===== src/rtl/ufr_pkg.sv =====
// Shared types and constants for universal_frame_receiver.
// Optional feature macro: UFR_PARITY_EN (adds the parity state).
package ufr_pkg;

  localparam int DATA_W_DEF = 8;

  localparam logic START_LVL = 1'b0;
  localparam logic STOP_LVL  = 1'b1;
  localparam logic IDLE_LVL  = 1'b1;

`ifdef UFR_PARITY_EN
  typedef enum logic [1:0] {
    IDLE = 2'd0,
    DATA = 2'd1,
    PAR  = 2'd2,
    STOP = 2'd3
  } ufr_state_t;
`else
  typedef enum logic [1:0] {
    IDLE = 2'd0,
    DATA = 2'd1,
    STOP = 2'd3
  } ufr_state_t;
`endif

endpackage


===== src/rtl/universal_frame_receiver_if.sv =====
// Output word handshake between the receiver (master) and its consumer (slave).
interface universal_frame_receiver_if
  import ufr_pkg::*;
#(
  parameter int DATA_W = DATA_W_DEF
);

  logic [DATA_W-1:0] PO;
  logic              valid;
  logic              ready;

  modport master (output PO, output valid, input ready);
  modport slave  (input PO, input valid, output ready);

endinterface


===== src/rtl/universal_frame_receiver.sv =====
// Serial frame receiver: start bit, DATA_W payload bits MSB-first,
// optional even-parity bit (macro UFR_PARITY_EN), stop bit.
// The received word is offered on a valid/ready handshake.
//
// state | meaning
// IDLE  | line idle, waiting for a start bit
// DATA  | shifting in payload bits
// PAR   | sampling the parity bit (UFR_PARITY_EN only)
// STOP  | sampling the stop bit, deliver or discard the frame
module universal_frame_receiver
  import ufr_pkg::*;
#(
  parameter int DATA_W = DATA_W_DEF
) (
  input  logic clk,
  input  logic rst,
  input  logic bit_en,
  input  logic SI,
  universal_frame_receiver_if.master out_if,
  output logic busy,
  output logic frm_err,
  output logic ovr_err,
  output logic par_err,
  input  logic clr_err
);

  localparam int CNT_W = (DATA_W > 1) ? $clog2(DATA_W) : 1;
  localparam logic [CNT_W-1:0] LAST = CNT_W'(DATA_W - 1);

  ufr_state_t        state, state_nxt;
  logic [CNT_W-1:0]  cnt;
  logic [DATA_W-1:0] shreg;
  logic              frame_good;
  logic              frm_ev;
  logic              ovr_ev;
  logic              par_bad;
`ifdef UFR_PARITY_EN
  logic              par_ev;
`endif

  assign busy   = (state != IDLE);
  assign ovr_ev = frame_good && out_if.valid && !out_if.ready;

  // State register; the FSM only advances on bit-enabled edges.
  always_ff @(posedge clk or negedge rst) begin
    if (!rst)        state <= IDLE;
    else if (bit_en) state <= state_nxt;
  end

  // Next state and per-edge frame events.
  always_comb begin
    state_nxt  = state;
    frame_good = 1'b0;
    frm_ev     = 1'b0;
`ifdef UFR_PARITY_EN
    par_ev     = 1'b0;
`endif
    case (state)
      IDLE: if (SI == START_LVL) state_nxt = DATA;
      DATA: begin
        if (cnt == LAST) begin
`ifdef UFR_PARITY_EN
          state_nxt = PAR;
`else
          state_nxt = STOP;
`endif
        end
      end
`ifdef UFR_PARITY_EN
      PAR: begin
        state_nxt = STOP;
        par_ev    = bit_en && ((^shreg) ^ SI);
      end
`endif
      STOP: begin
        state_nxt  = IDLE;
        frame_good = bit_en && (SI == STOP_LVL) && !par_bad;
        frm_ev     = bit_en && (SI != STOP_LVL);
      end
      default: state_nxt = IDLE;
    endcase
  end

  // Bit counter and shift register, frozen while bit_en is low.
  always_ff @(posedge clk or negedge rst) begin
    if (!rst) begin
      cnt   <= '0;
      shreg <= '0;
    end else if (bit_en) begin
      if (state == IDLE && SI == START_LVL) cnt <= '0;
      if (state == DATA) begin
        shreg <= {shreg[DATA_W-2:0], SI};
        cnt   <= cnt + 1'b1;
      end
    end
  end

`ifdef UFR_PARITY_EN
  // Remember a parity mismatch until the stop bit decides the frame.
  always_ff @(posedge clk or negedge rst) begin
    if (!rst) begin
      par_bad <= 1'b0;
    end else if (bit_en) begin
      if (state == PAR)       par_bad <= par_ev;
      else if (state == IDLE) par_bad <= 1'b0;
    end
  end

  // Sticky parity error; a new event beats a simultaneous clear.
  always_ff @(posedge clk or negedge rst) begin
    if (!rst)         par_err <= 1'b0;
    else if (par_ev)  par_err <= 1'b1;
    else if (clr_err) par_err <= 1'b0;
  end
`else
  assign par_bad = 1'b0;
  assign par_err = 1'b0;
`endif

  // Output word and handshake; runs every edge regardless of bit_en.
  always_ff @(posedge clk or negedge rst) begin
    if (!rst) begin
      out_if.PO    <= '0;
      out_if.valid <= 1'b0;
    end else if (frame_good && (!out_if.valid || out_if.ready)) begin
      out_if.PO    <= shreg;
      out_if.valid <= 1'b1;
    end else if (out_if.valid && out_if.ready) begin
      out_if.valid <= 1'b0;
    end
  end

  // Sticky framing and overrun errors; a new event beats a simultaneous clear.
  always_ff @(posedge clk or negedge rst) begin
    if (!rst) begin
      frm_err <= 1'b0;
      ovr_err <= 1'b0;
    end else begin
      if (frm_ev)       frm_err <= 1'b1;
      else if (clr_err) frm_err <= 1'b0;
      if (ovr_ev)       ovr_err <= 1'b1;
      else if (clr_err) ovr_err <= 1'b0;
    end
  end

endmodule


===== src/flat_wrapper.sv =====
// flat-port wrapper written by rule: the top's interface ports become plain ports
module universal_frame_receiver_flat import ufr_pkg::*;
#(
  parameter int DATA_W = DATA_W_DEF
)
  (clk, rst, bit_en, SI, busy, frm_err, ovr_err, par_err, clr_err, out_if_PO, out_if_valid, out_if_ready);
  universal_frame_receiver_if #(.DATA_W(DATA_W)) out_if_i ();
  input  logic clk;
  input  logic rst;
  input  logic bit_en;
  input  logic SI;
  output logic busy;
  output logic frm_err;
  output logic ovr_err;
  output logic par_err;
  input  logic clr_err;
  output wire logic [$bits(out_if_i.PO)-1:0] out_if_PO;
  output wire logic [$bits(out_if_i.valid)-1:0] out_if_valid;
  input wire logic [$bits(out_if_i.ready)-1:0] out_if_ready;
  assign out_if_PO = out_if_i.PO;
  assign out_if_valid = out_if_i.valid;
  assign out_if_i.ready = out_if_ready;
  universal_frame_receiver #(.DATA_W(DATA_W)) u_core (.clk(clk), .rst(rst), .bit_en(bit_en), .SI(SI), .out_if(out_if_i), .busy(busy), .frm_err(frm_err), .ovr_err(ovr_err), .par_err(par_err), .clr_err(clr_err));
endmodule

===== config.mk =====
export PLATFORM = asap7
export DESIGN_NAME = universal_frame_receiver_flat
export DESIGN_NICKNAME = d
export VERILOG_FILES = /design/src/rtl/ufr_pkg.sv /design/src/rtl/universal_frame_receiver_if.sv /design/src/rtl/universal_frame_receiver.sv /design/src/flat_wrapper.sv
export SDC_FILE = /design/constraint.sdc
export NUM_CORES = 1
export LEC_CHECK = 0
export BUFFER_PORTS_ARGS = -buffer_cell BUFx3_ASAP7_75t_R
export CAP_MARGIN = 5
export CORE_MARGIN = 1.5
export CORE_UTILIZATION = 55
export CORNER = BC
export CTS_BUF_LIST = BUFx8_ASAP7_75t_R
export DETAILED_ROUTE_END_ITERATION = 10
export PLACE_DENSITY_LB_ADDON = 0.12
export SYNTH_ARGS = -nofsm -noshare
export SYNTH_HDL_FRONTEND = slang
export SYNTH_SLANG_ARGS = --single-unit

===== constraint.sdc =====
# times in ps, capacitances in fF
create_clock -name clk -period 210 [get_ports clk]
set_input_delay 42 -clock clk [delete_from_list [all_inputs] [get_ports clk]]
set_output_delay 42 -clock clk [all_outputs]
set_load 2 [all_outputs]

==> results of run 1 <==
-- cell usage after synthesis --
cell type / instances / share of area [%]
TIELOx1: 1 / 0.27
BUFx3: 1 / 0.54
OA21x2: 11 / 6.9
AO21x1: 2 / 1.1
TIEHIx1: 1 / 0.27
NOR2x1: 3 / 1.6
AOI21x1: 9 / 6.5
NAND2x1: 11 / 5.9
INVx4: 1 / 0.54
OR2x2: 2 / 1.1
BUFx6f: 2 / 1.8
AND5x2: 1 / 1.8
OAI22x1: 3 / 2.7
OAI21x1: 1 / 0.72
DFFASRHQNx1: 24 / 56
INVx1: 17 / 4.6
BUFx2: 1 / 0.45
AND2x2: 8 / 4.3
AO32x1: 1 / 0.72
OR3x1: 1 / 0.54
OR4x1: 3 / 1.9
-- per-stage QoR --
stage	total power [mW]	hold WS, ps	utilization, %
3_3_place_gp	0.673	38.1	70.4
5_1_grt	0.840	9.20	72.9
6_report	0.810	8.50	72.9
4_1_cts	0.816	11.9	72.9
3_5_place_dp	0.678	38.5	70.4
2_1_floorplan	0.602	25.1	-
-- flip-flops by register name, indices dropped and copies added (netlist names) --
register / cells
u_core.out_if.PO: 8
u_core.shreg: 8
u_core.cnt: 3
u_core.state: 2
u_core.frm_err: 1
u_core.out_if.valid: 1
u_core.ovr_err: 1
-- final cells by class --
class,instances,area (um2)
well taps,38,1.11
repair buffers,18,1.57
clock buffers,4,0.700
flip-flops and latches,24,9.10
fillers,150,7.49
multi-input cells,56,5.80
tie cells,25,1.09
inverters,18,0.831
-- metal layers --
layer	vias to the layer above	share of wire [%]	GRT usage, %
M4	15	5.9	1.42
M3	40	48	9.12
M6	0	0	0
M7	-	0	0
M5	0	5.4	2.22
M2	559	40	10.3
M1	386	-	-
-- path summary, 6_finish.rpt --
kind | cells past startpoint | endpoint | slack [ps]
max in group asynchronous | 1 | u_core.out_if.PO[7] | 185
worst min register to register | 1 | u_core.ovr_err | 39
worst min-delay path | 1 | u_core.cnt[2] | 8
worst max-delay path | 3 | busy | 30
min in group clk | 2 | u_core.ovr_err | 13
worst max register to register | 4 | u_core.shreg[5] | 47
-- cell families after synthesis --
| kind of cell | count (synthesis) | share of synthesized area (%) |
|---|---|---|
| buffers and inverters | 22 | 7.89 |
| flip-flops | 24 | 55.9 |
| other | 2 | 0.538 |
| AO/OA/AOI/OAI | 27 | 18.5 |
| AND/OR/NAND/NOR | 29 | 17.1 |
-- power by group --
part           leakage, nW  total, mW  internal (mW)  switching [mW]
logic                 5.88      0.320          0.163           0.157
registers             2.85      0.352          0.285          0.0673
clock network        0.609      0.138         0.0862          0.0522
total                 9.34      0.810          0.534           0.276
==> results.md, run 1 <==
- Status: complete, no violations
- Period utilisation layout: 85.5%
- Critical setup path kind: reg -> out
- Seq cells post-synth: 24
- Final Max Slew Viols: 0
- Vias in the first global route: 963
- Share of post-route cells with drive strength above 1: 31.0%
- Final WS setup: 30.4 ps
- Crit path max fanout: 8
- Critical Path AT: 138 ps
- First-pass GRT wire length: 428 um
- WL/cell: 1.31 um
- CTS H-tree lvls: 1
- Hold-fix buffers, CTS: 0
- Via count: 1,000
- Worst path most repeated cell: BUFx3
- GRT overflow: 0
- # clock sinks: 24
- Fin. Hold Viols: 0
- Fmax: 5570 MHz
- Post-CTS Setup Inserts: 0
- Final clock skew: 1.64 ps
- Wl on M2: 95 um
- Worst setup EP type: primary output
- Max cap viols: 0
- Yosys warnings: 1
- M3 wire len: 115 um
- Dpl hpwl: 184 um
- DRT iter0 DRCs: 27
- Placed Cells: 179
- Height of the die: 8.44 um
- Clock latency at the later pin of the worst-skew pair: 34 ps
- Distinct cells, synth: 21
- Data required, critical path: 168 ps
- Worst rel slew slack: 81.7%
- Cell count after synthesis: 104
- Quantity of I/O buffers inserted on ports: 17
- Cell area after placement: 19.5 um2
- Most frequent cells in the layout: 24 x DFFASRHQNx1, 24 x TIEHIx1, 18 x BUFx3
- Leak: 9.34 nW
- Syn-to-layout area delta: 24.2%
- Mapped cell area: 16.3 um2
- Total Neg Setup Slack: 0 ps
- DRC: 0
- Gpl congestion: 0.485
- Fin area: 20.2 um2
- CP peak stage delay: 51 ps
- Total CTS buffers: 3
- CP startpoint: u_core.state[0]
- Via-to-Cell Ratio: 5.46
- N_diodes: 0
- DR WL M4: 14 um
- Max IR drop VDD: 0.0184 V
- Die ar.: 71.2 um2
- R2R Path Start: u_core.state[1]
- Top Family by Delay on Critical Path: flip-flops
- Largest net degree at the start of global routing: 25
- Seq/Total Area, Yosys: 55.9%
- Worst Path Buf+Inv: 2
- Post-Layout Cell Count: 183
- DRT antenna net count: 0
- Total Nets Final: 152
- Clock transition at path regs: 13 ps
- Worst slew pin tran: 58.7 ps
- Num rows: 19
- HP Class: in -> async
- CTS tree: built
- Core area: 27.7 um2
- Fin crit period: 180 ps
- Chip Width: 8.44 um
- Avg Inst Size Synth: 0.156 um2
- Detailed Routing Iterations Pass 1: 2
- Setup-failing EPs final: 0
- Bufs on Longest Clock Path: 2
- Initial core utilization: 58.7%
- CP Launch Type: flip-flop
- RSZ-0062 raised after global routing: no
- # IOs: 19
- Slowest CP cell: DFFASRHQNx1
- CTS root buf: BUFx8
- Pwr Density: 40,100 nW/um2
- Post-CTS Resized: 0
- DP Worst Slack: 48.5 ps
- Post-Route WL: 239 um
- Critical Path, Cell by Cell: BUFx3 > NAND2x1 > BUFx3
- Total Routing Usage GR: 4.70%
Note: power is estimated with default switching activity, not from simulation.
==> run 2, diff against run 1 <==
- CTS_BUF_LIST: BUFx8_ASAP7_75t_R -> BUFx4_ASAP7_75t_R BUFx8_ASAP7_75t_R
- clock period: 210 -> 180 ps (I/O delays scaled with it)
==> run 2 against run 1 <==
Register-to-register slack got worse by 36 ps. Cell count rose by 2.2%. Die area did not move. Hold slack improved by 0.81 ps. Critical endpoint is now u_core.shreg[3]. Largest power group unchanged.
==> results.md, run 2 (synthesis results as in run 1) <==
- Share of post-route cells with drive strength above 1: 32.9% (+1.9 points)
- CP Launch Type: flip-flop
- Psw: 0.326 mW (+18%)
- Final Max Slew Viols: 0 (unchanged)
- CP peak stage delay: 59 ps (+8 ps)
- Chip Width: 8.44 um (unchanged)
- First-pass GRT wire length: 435 um (+1.6%)
- Detailed Routing Iterations Pass 1: 2 (unchanged)
- Largest net degree at the start of global routing: 25 (unchanged)
- Worst rel slew slack: 82.0% (+0.33 points)
- Syn-to-layout area delta: 24.8%
- Largest regs: u_core.out_if.PO (8), u_core.shreg (8), u_core.cnt (3)
- Worst setup EP type: flip-flop
- N_diodes: 0 (unchanged)
- Seq pwr share: 44.3% (+0.8 points)
- CTS H-tree lvls: 1 (unchanged)
- Max IR drop VDD: 0.0217 V (+18%)
- Pwr Density: 45,400 nW/um2 (+13%)
- Status: complete, no violations
- Total Nets Final: 156 (+2.6%)
- Clock share of power: 13.4% (-3.7 points)
- Quantity of I/O buffers inserted on ports: 17 (unchanged)
- Leak: 9.35 nW (about the same)
- DRT antenna net count: 0 (unchanged)
- Slowest CP cell: DFFASRHQNx1
- Die ar.: 71.2 um2 (unchanged)
- Fin crit period: 169 ps
- Post-Route WL: 259 um (+8.4%)
- DRC: 0 (unchanged)
- WL/cell: 1.39 um (+6.1%)
- Power share of the combinational group: 42.3% (+2.8 points)
- CTS root buf: BUFx4
- # IOs: 19 (unchanged)
- Critical setup path kind: reg -> reg
- Final clock skew: 2.56 ps (+0.925 ps)
- Via count: 1,011 (+1.1%)
- Max cap viols: 0 (unchanged)
- Most frequent cells in the layout: 24 x DFFASRHQNx1, 24 x TIEHIx1, 20 x BUFx3
- Setup-failing EPs final: 0 (unchanged)
- Data required, critical path: 206 ps (+38 ps)
- Total Neg Setup Slack: 0 ps (unchanged)
- Total CTS buffers: 3 (unchanged)
- Period utilisation layout: 94.1%
- Worst slew pin tran: 57.6 ps (-1.04 ps)
- RSZ-0062 raised after global routing: no
- Bufs on Longest Clock Path: 2 (unchanged)
- Sw Ratio: 35.4% (+1.3 points)
- HP Class: in -> async
- Total Routing Usage GR: 4.82% (+0.11 points)
- Post-CTS Resized: 0 (unchanged)
- Dpl hpwl: 205 um (+11%)
- # clock sinks: 24 (unchanged)
- Via-to-Cell Ratio: 5.41 (-1.1%)
- Clock latency at the later pin of the worst-skew pair: 40 ps (+5 ps)
- Critical Path, Cell by Cell: NAND2x1 > NOR2x1 > AND2x2 > AOI21x1
- Clock transition at path regs: 19 ps (+6 ps)
- Num rows: 19 (unchanged)
- Fmax: 5900 MHz
- DRT iter0 DRCs: 16 (-41%)
- Core area: 27.7 um2 (unchanged)
- Initial core utilization: 58.7% (unchanged)
- Gpl congestion: 0.492 (+1.4%)
- Height of the die: 8.44 um (unchanged)
- Vias in the first global route: 997 (+3.5%)
- CTS tree: built
- GRT overflow: 0 (unchanged)
- Crit path max fanout: 10 (+2)
- Fin. Hold Viols: 0 (unchanged)
- Critical Path AT: 195 ps (+58 ps)
- Int Pwr: 0.596 mW (+12%)
- Power Total: 0.922 mW (+14%)
[run 2: layout make-up]
cell class	count	area [um2]
well taps	38	1.11
inverters	18	0.831
multi-input cells	56	5.80
repair buffers	22	1.90
fillers	139	7.39
flip-flops and latches	24	9.10
tie cells	25	1.09
clock buffers	4	0.481
[run 2: layer usage]
layer  wire length, um  part of all wire (%)  vias up  global-route usage (%)
M7                   0                     0        -                       0
M1                   -                     -      394                       -
M4                  19                   7.3       13                    1.60
M2                  90                    35      560                    9.48
M3                 137                    53       44                    10.5
M6                   0                     0        0                       0
M5                  11                   4.2        0                    1.86
[run 2: stage by stage]
step                utilization [%]  area [um2]  worst slack, ps  instances  hold slack (ps)
finish                         73.3        20.3             10.6        187             9.31
detailed placement             70.7        19.6             16.1        180             38.7
CTS                            73.3        20.3             12.7        187             10.9
global placement               70.7        19.6             20.6        180             38.1
global route                   73.3        20.3             7.22        187             10.1
floorplan                         -        17.3             27.2        127             19.1
[run 2: path summary, 6_finish.rpt]
check | start | endpoint | slack, ps | cells after the start
max in group asynchronous | rst | u_core.out_if.PO[4] | 156 | 2
setup reg to reg | u_core.state[1] | u_core.shreg[3] | 11 | 4
hold / removal | rst | u_core.state[0] | 9 | 2
setup / recovery | u_core.state[1] | u_core.shreg[3] | 11 | 4
hold reg to reg | u_core.frm_err | u_core.frm_err | 38 | 1
min in group clk | SI | u_core.shreg[0] | 11 | 2
[run 2: power groups by stage]
stage | clock (mW) | combinational (mW) | sequential, mW
2_1_floorplan | 0 | 0.297 | 0.405
3_3_place_gp | 0 | 0.374 | 0.418
3_5_place_dp | 0 | 0.379 | 0.421
4_1_cts | 0.124 | 0.395 | 0.409
5_1_grt | 0.130 | 0.411 | 0.414
6_report | 0.123 | 0.391 | 0.408
[run 2: what timing repair did]
item / in CTS / in global routing
hold endpoints to repair: 4 / 0
hold buffers: 2 / 0
setup endpoints to repair: 1 / 0
setup buffers: 1 / 0
[run 2: worst max-delay path, delay by kind of cell, from the launching register on]
| kind | cells | cell delay [ps] |
|---|---|---|
| AOI/OAI and AO/OA | 1 | 9 |
| DFF | 1 | 59 |
| and+or+nand+nor | 3 | 86 |
==> run 3, diff against run 2 <==
- CTS_BUF_LIST: BUFx4_ASAP7_75t_R BUFx8_ASAP7_75t_R -> BUFx8_ASAP7_75t_R
- SLEW_MARGIN: unset -> 5
==> run 3 against run 2 <==
Die area stayed put. Final area is 0.36% higher. Clock power is 31% higher. Setup slack better by 1.4 ps. First-iteration DRC count is 50% lower. Largest cell class unchanged.
==> results.md, run 3 (synthesis results as in run 1) <==
- Pwr Density: 47,100 nW/um2 (+3.7%)
- Data required, critical path: 201 ps (-6 ps)
- Total Nets Final: 154 (-1.3%)
- Bufs on Longest Clock Path: 2 (unchanged)
- DP Worst Slack: 16.1 ps (unchanged)
- Chip Width: 8.44 um (unchanged)
- Period utilisation layout: 93.3% (-0.79 points)
- Post-CTS Resized: 0 (unchanged)
- RSZ-0062 raised after global routing: no
- Worst slew pin tran: 57.9 ps (+0.233 ps)
- Final clock skew: 1.96 ps (-0.605 ps)
- WL/cell: 1.40 um (+1.1%)
- Fin. Hold Viols: 0 (unchanged)
- Max cap viols: 0 (unchanged)
- Cell area after placement: 19.6 um2 (unchanged)
- Via count: 997 (-1.4%)
- Routing usage on M2: 9.53% (+0.054 points)
- Largest regs: u_core.out_if.PO (8), u_core.shreg (8), u_core.cnt (3)
- Most frequent cells in the layout: 24 x DFFASRHQNx1, 24 x TIEHIx1, 20 x BUFx3
- Total CTS buffers: 3 (unchanged)
- Max IR drop VDD: 0.0209 V (-4.0%)
- Cells on worst reg2reg path: 4 (unchanged)
- # clock sinks: 24 (unchanged)
- N_diodes: 0 (unchanged)
- Total Routing Usage GR: 4.84% (+0.021 points)
- GRT busiest layer: M3
- Leak: 9.49 nW (+1.5%)
- Syn-to-layout area delta: 25.3%
- M3 Use GR: 10.5% (unchanged)
- DRC: 0 (unchanged)
- Fin crit period: 168 ps (-1.42 ps)
- Critical setup path kind: reg -> reg
- Dpl hpwl: 205 um (unchanged)
- Quantity of I/O buffers inserted on ports: 17 (unchanged)
- Vias in the first global route: 999 (+0.20%)
- Initial core utilization: 58.7% (unchanged)
- DRT antenna net count: 0 (unchanged)
- GRT overflow: 0 (unchanged)
- Gpl congestion: 0.492 (unchanged)
- DR WL M4: 22 um (+16%)
- Core area: 27.7 um2 (unchanged)
- Worst setup EP type: flip-flop
- Status: complete, no violations
- M3 wire len: 135 um (-1.5%)
- Largest net degree at the start of global routing: 25 (unchanged)
- CTS root buf: BUFx8
- Die ar.: 71.2 um2 (unchanged)
- FF-to-FF setup slack: 12 ps (about the same)
- Wl on M2: 89 um (-1.1%)
- # IOs: 19 (unchanged)
- CTS H-tree lvls: 1 (unchanged)
- Via-to-Cell Ratio: 5.39 (-0.32%)
- Post-Route WL: 259 um (unchanged)
- Crit path max fanout: 10 (unchanged)
- Num rows: 19 (unchanged)
- CP Launch Type: flip-flop
- Critical Path AT: 189 ps (-7 ps)
- Detailed Routing Iterations Pass 1: 2 (unchanged)
- Fin area: 20.4 um2 (+0.36%)
- HP Class: in -> async
- Height of the die: 8.44 um (unchanged)
- Worst rel slew slack: 81.9% (about the same)
- GR Layer Usage M4: 1.60% (unchanged)
- DRT iter0 DRCs: 8 (-8)
- First-pass GRT wire length: 437 um (+0.46%)
- Final WS setup: 12.0 ps (+1.42 ps)
- Clock latency at the later pin of the worst-skew pair: 35 ps (-5 ps)
- R2R Path Start: u_core.state[1]
- CTS tree: built
- Total Neg Setup Slack: 0 ps (unchanged)
- Fmax: 5950 MHz (+0.85%)
- Clock transition at path regs: 13 ps (-6 ps)
- Final Max Slew Viols: 0 (unchanged)
- Worst R2R End: u_core.shreg[3]
- Setup-failing EPs final: 0 (unchanged)
- Share of post-route cells with drive strength above 1: 32.0% (-0.91 points)
## run 3: cell types whose count changed in the layout (fill, tap and decap cells not counted)
cell / delta
BUFx4: -3
BUFx8: +3
BUFx2: -2
## run 3: how the worst max path moves through the flow
| stage | start | endpoint |
|---|---|---|
| 6_report | u_core.state[1] | u_core.shreg[3] |
| 5_1_grt | u_core.state[1] | u_core.shreg[3] |
| 4_1_cts | u_core.state[1] | u_core.shreg[3] |
| 3_5_place_dp | u_core.state[1] | u_core.shreg[1] |
| 3_3_place_gp | u_core.state[1] | u_core.shreg[7] |
| 2_1_floorplan | u_core.state[0] | u_core.out_if.PO[0] |
## run 3: area by class of cell
type                            instances  area, um2
Clock buffer                            4      0.700
Fill cell                             139       7.32
Inverter                               18      0.831
Multi-Input combinational cell         56       5.80
Sequential cell                        24       9.10
Tap cell                               38       1.11
Tie cell                               25       1.09
Timing Repair Buffer                   20       1.75
## run 3: per-stage QoR
stage	cells	utilization, %	hold slack, ps	total power, mW
6_report	185	73.6	4.45	0.960
5_1_grt	185	73.6	5.15	0.994
4_1_cts	185	73.6	5.98	0.967
3_5_place_dp	180	70.7	38.7	0.801
3_3_place_gp	180	70.7	38.1	0.792
2_1_floorplan	127	-	19.1	0.702
## run 3: power by group
part | total [mW] | internal, mW | switching, mW
logic | 0.390 | 0.199 | 0.190
registers | 0.409 | 0.332 | 0.0772
clock network | 0.161 | 0.101 | 0.0606
## run 3: per-layer routing
layer  vias to the layer above  part of all wire, %
M1                         390                    -
M5                           0                  4.2
M7                           -                    0
M3                          50                   52
M4                          14                  8.5
M6                           0                    0
M2                         543                   34
## run 3: repair_timing
action / CTS / global route
hold buffers: 0 / 0
setup endpoints to repair: 1 / 0
setup buffers: 1 / 0
## run 3: worst max-delay path, stage by stage, from the launching register on
cell         delay (ps)
DFFASRHQNx1          57
NAND2x1              31
NOR2x1               31
AND2x2               24
AOI21x1               9
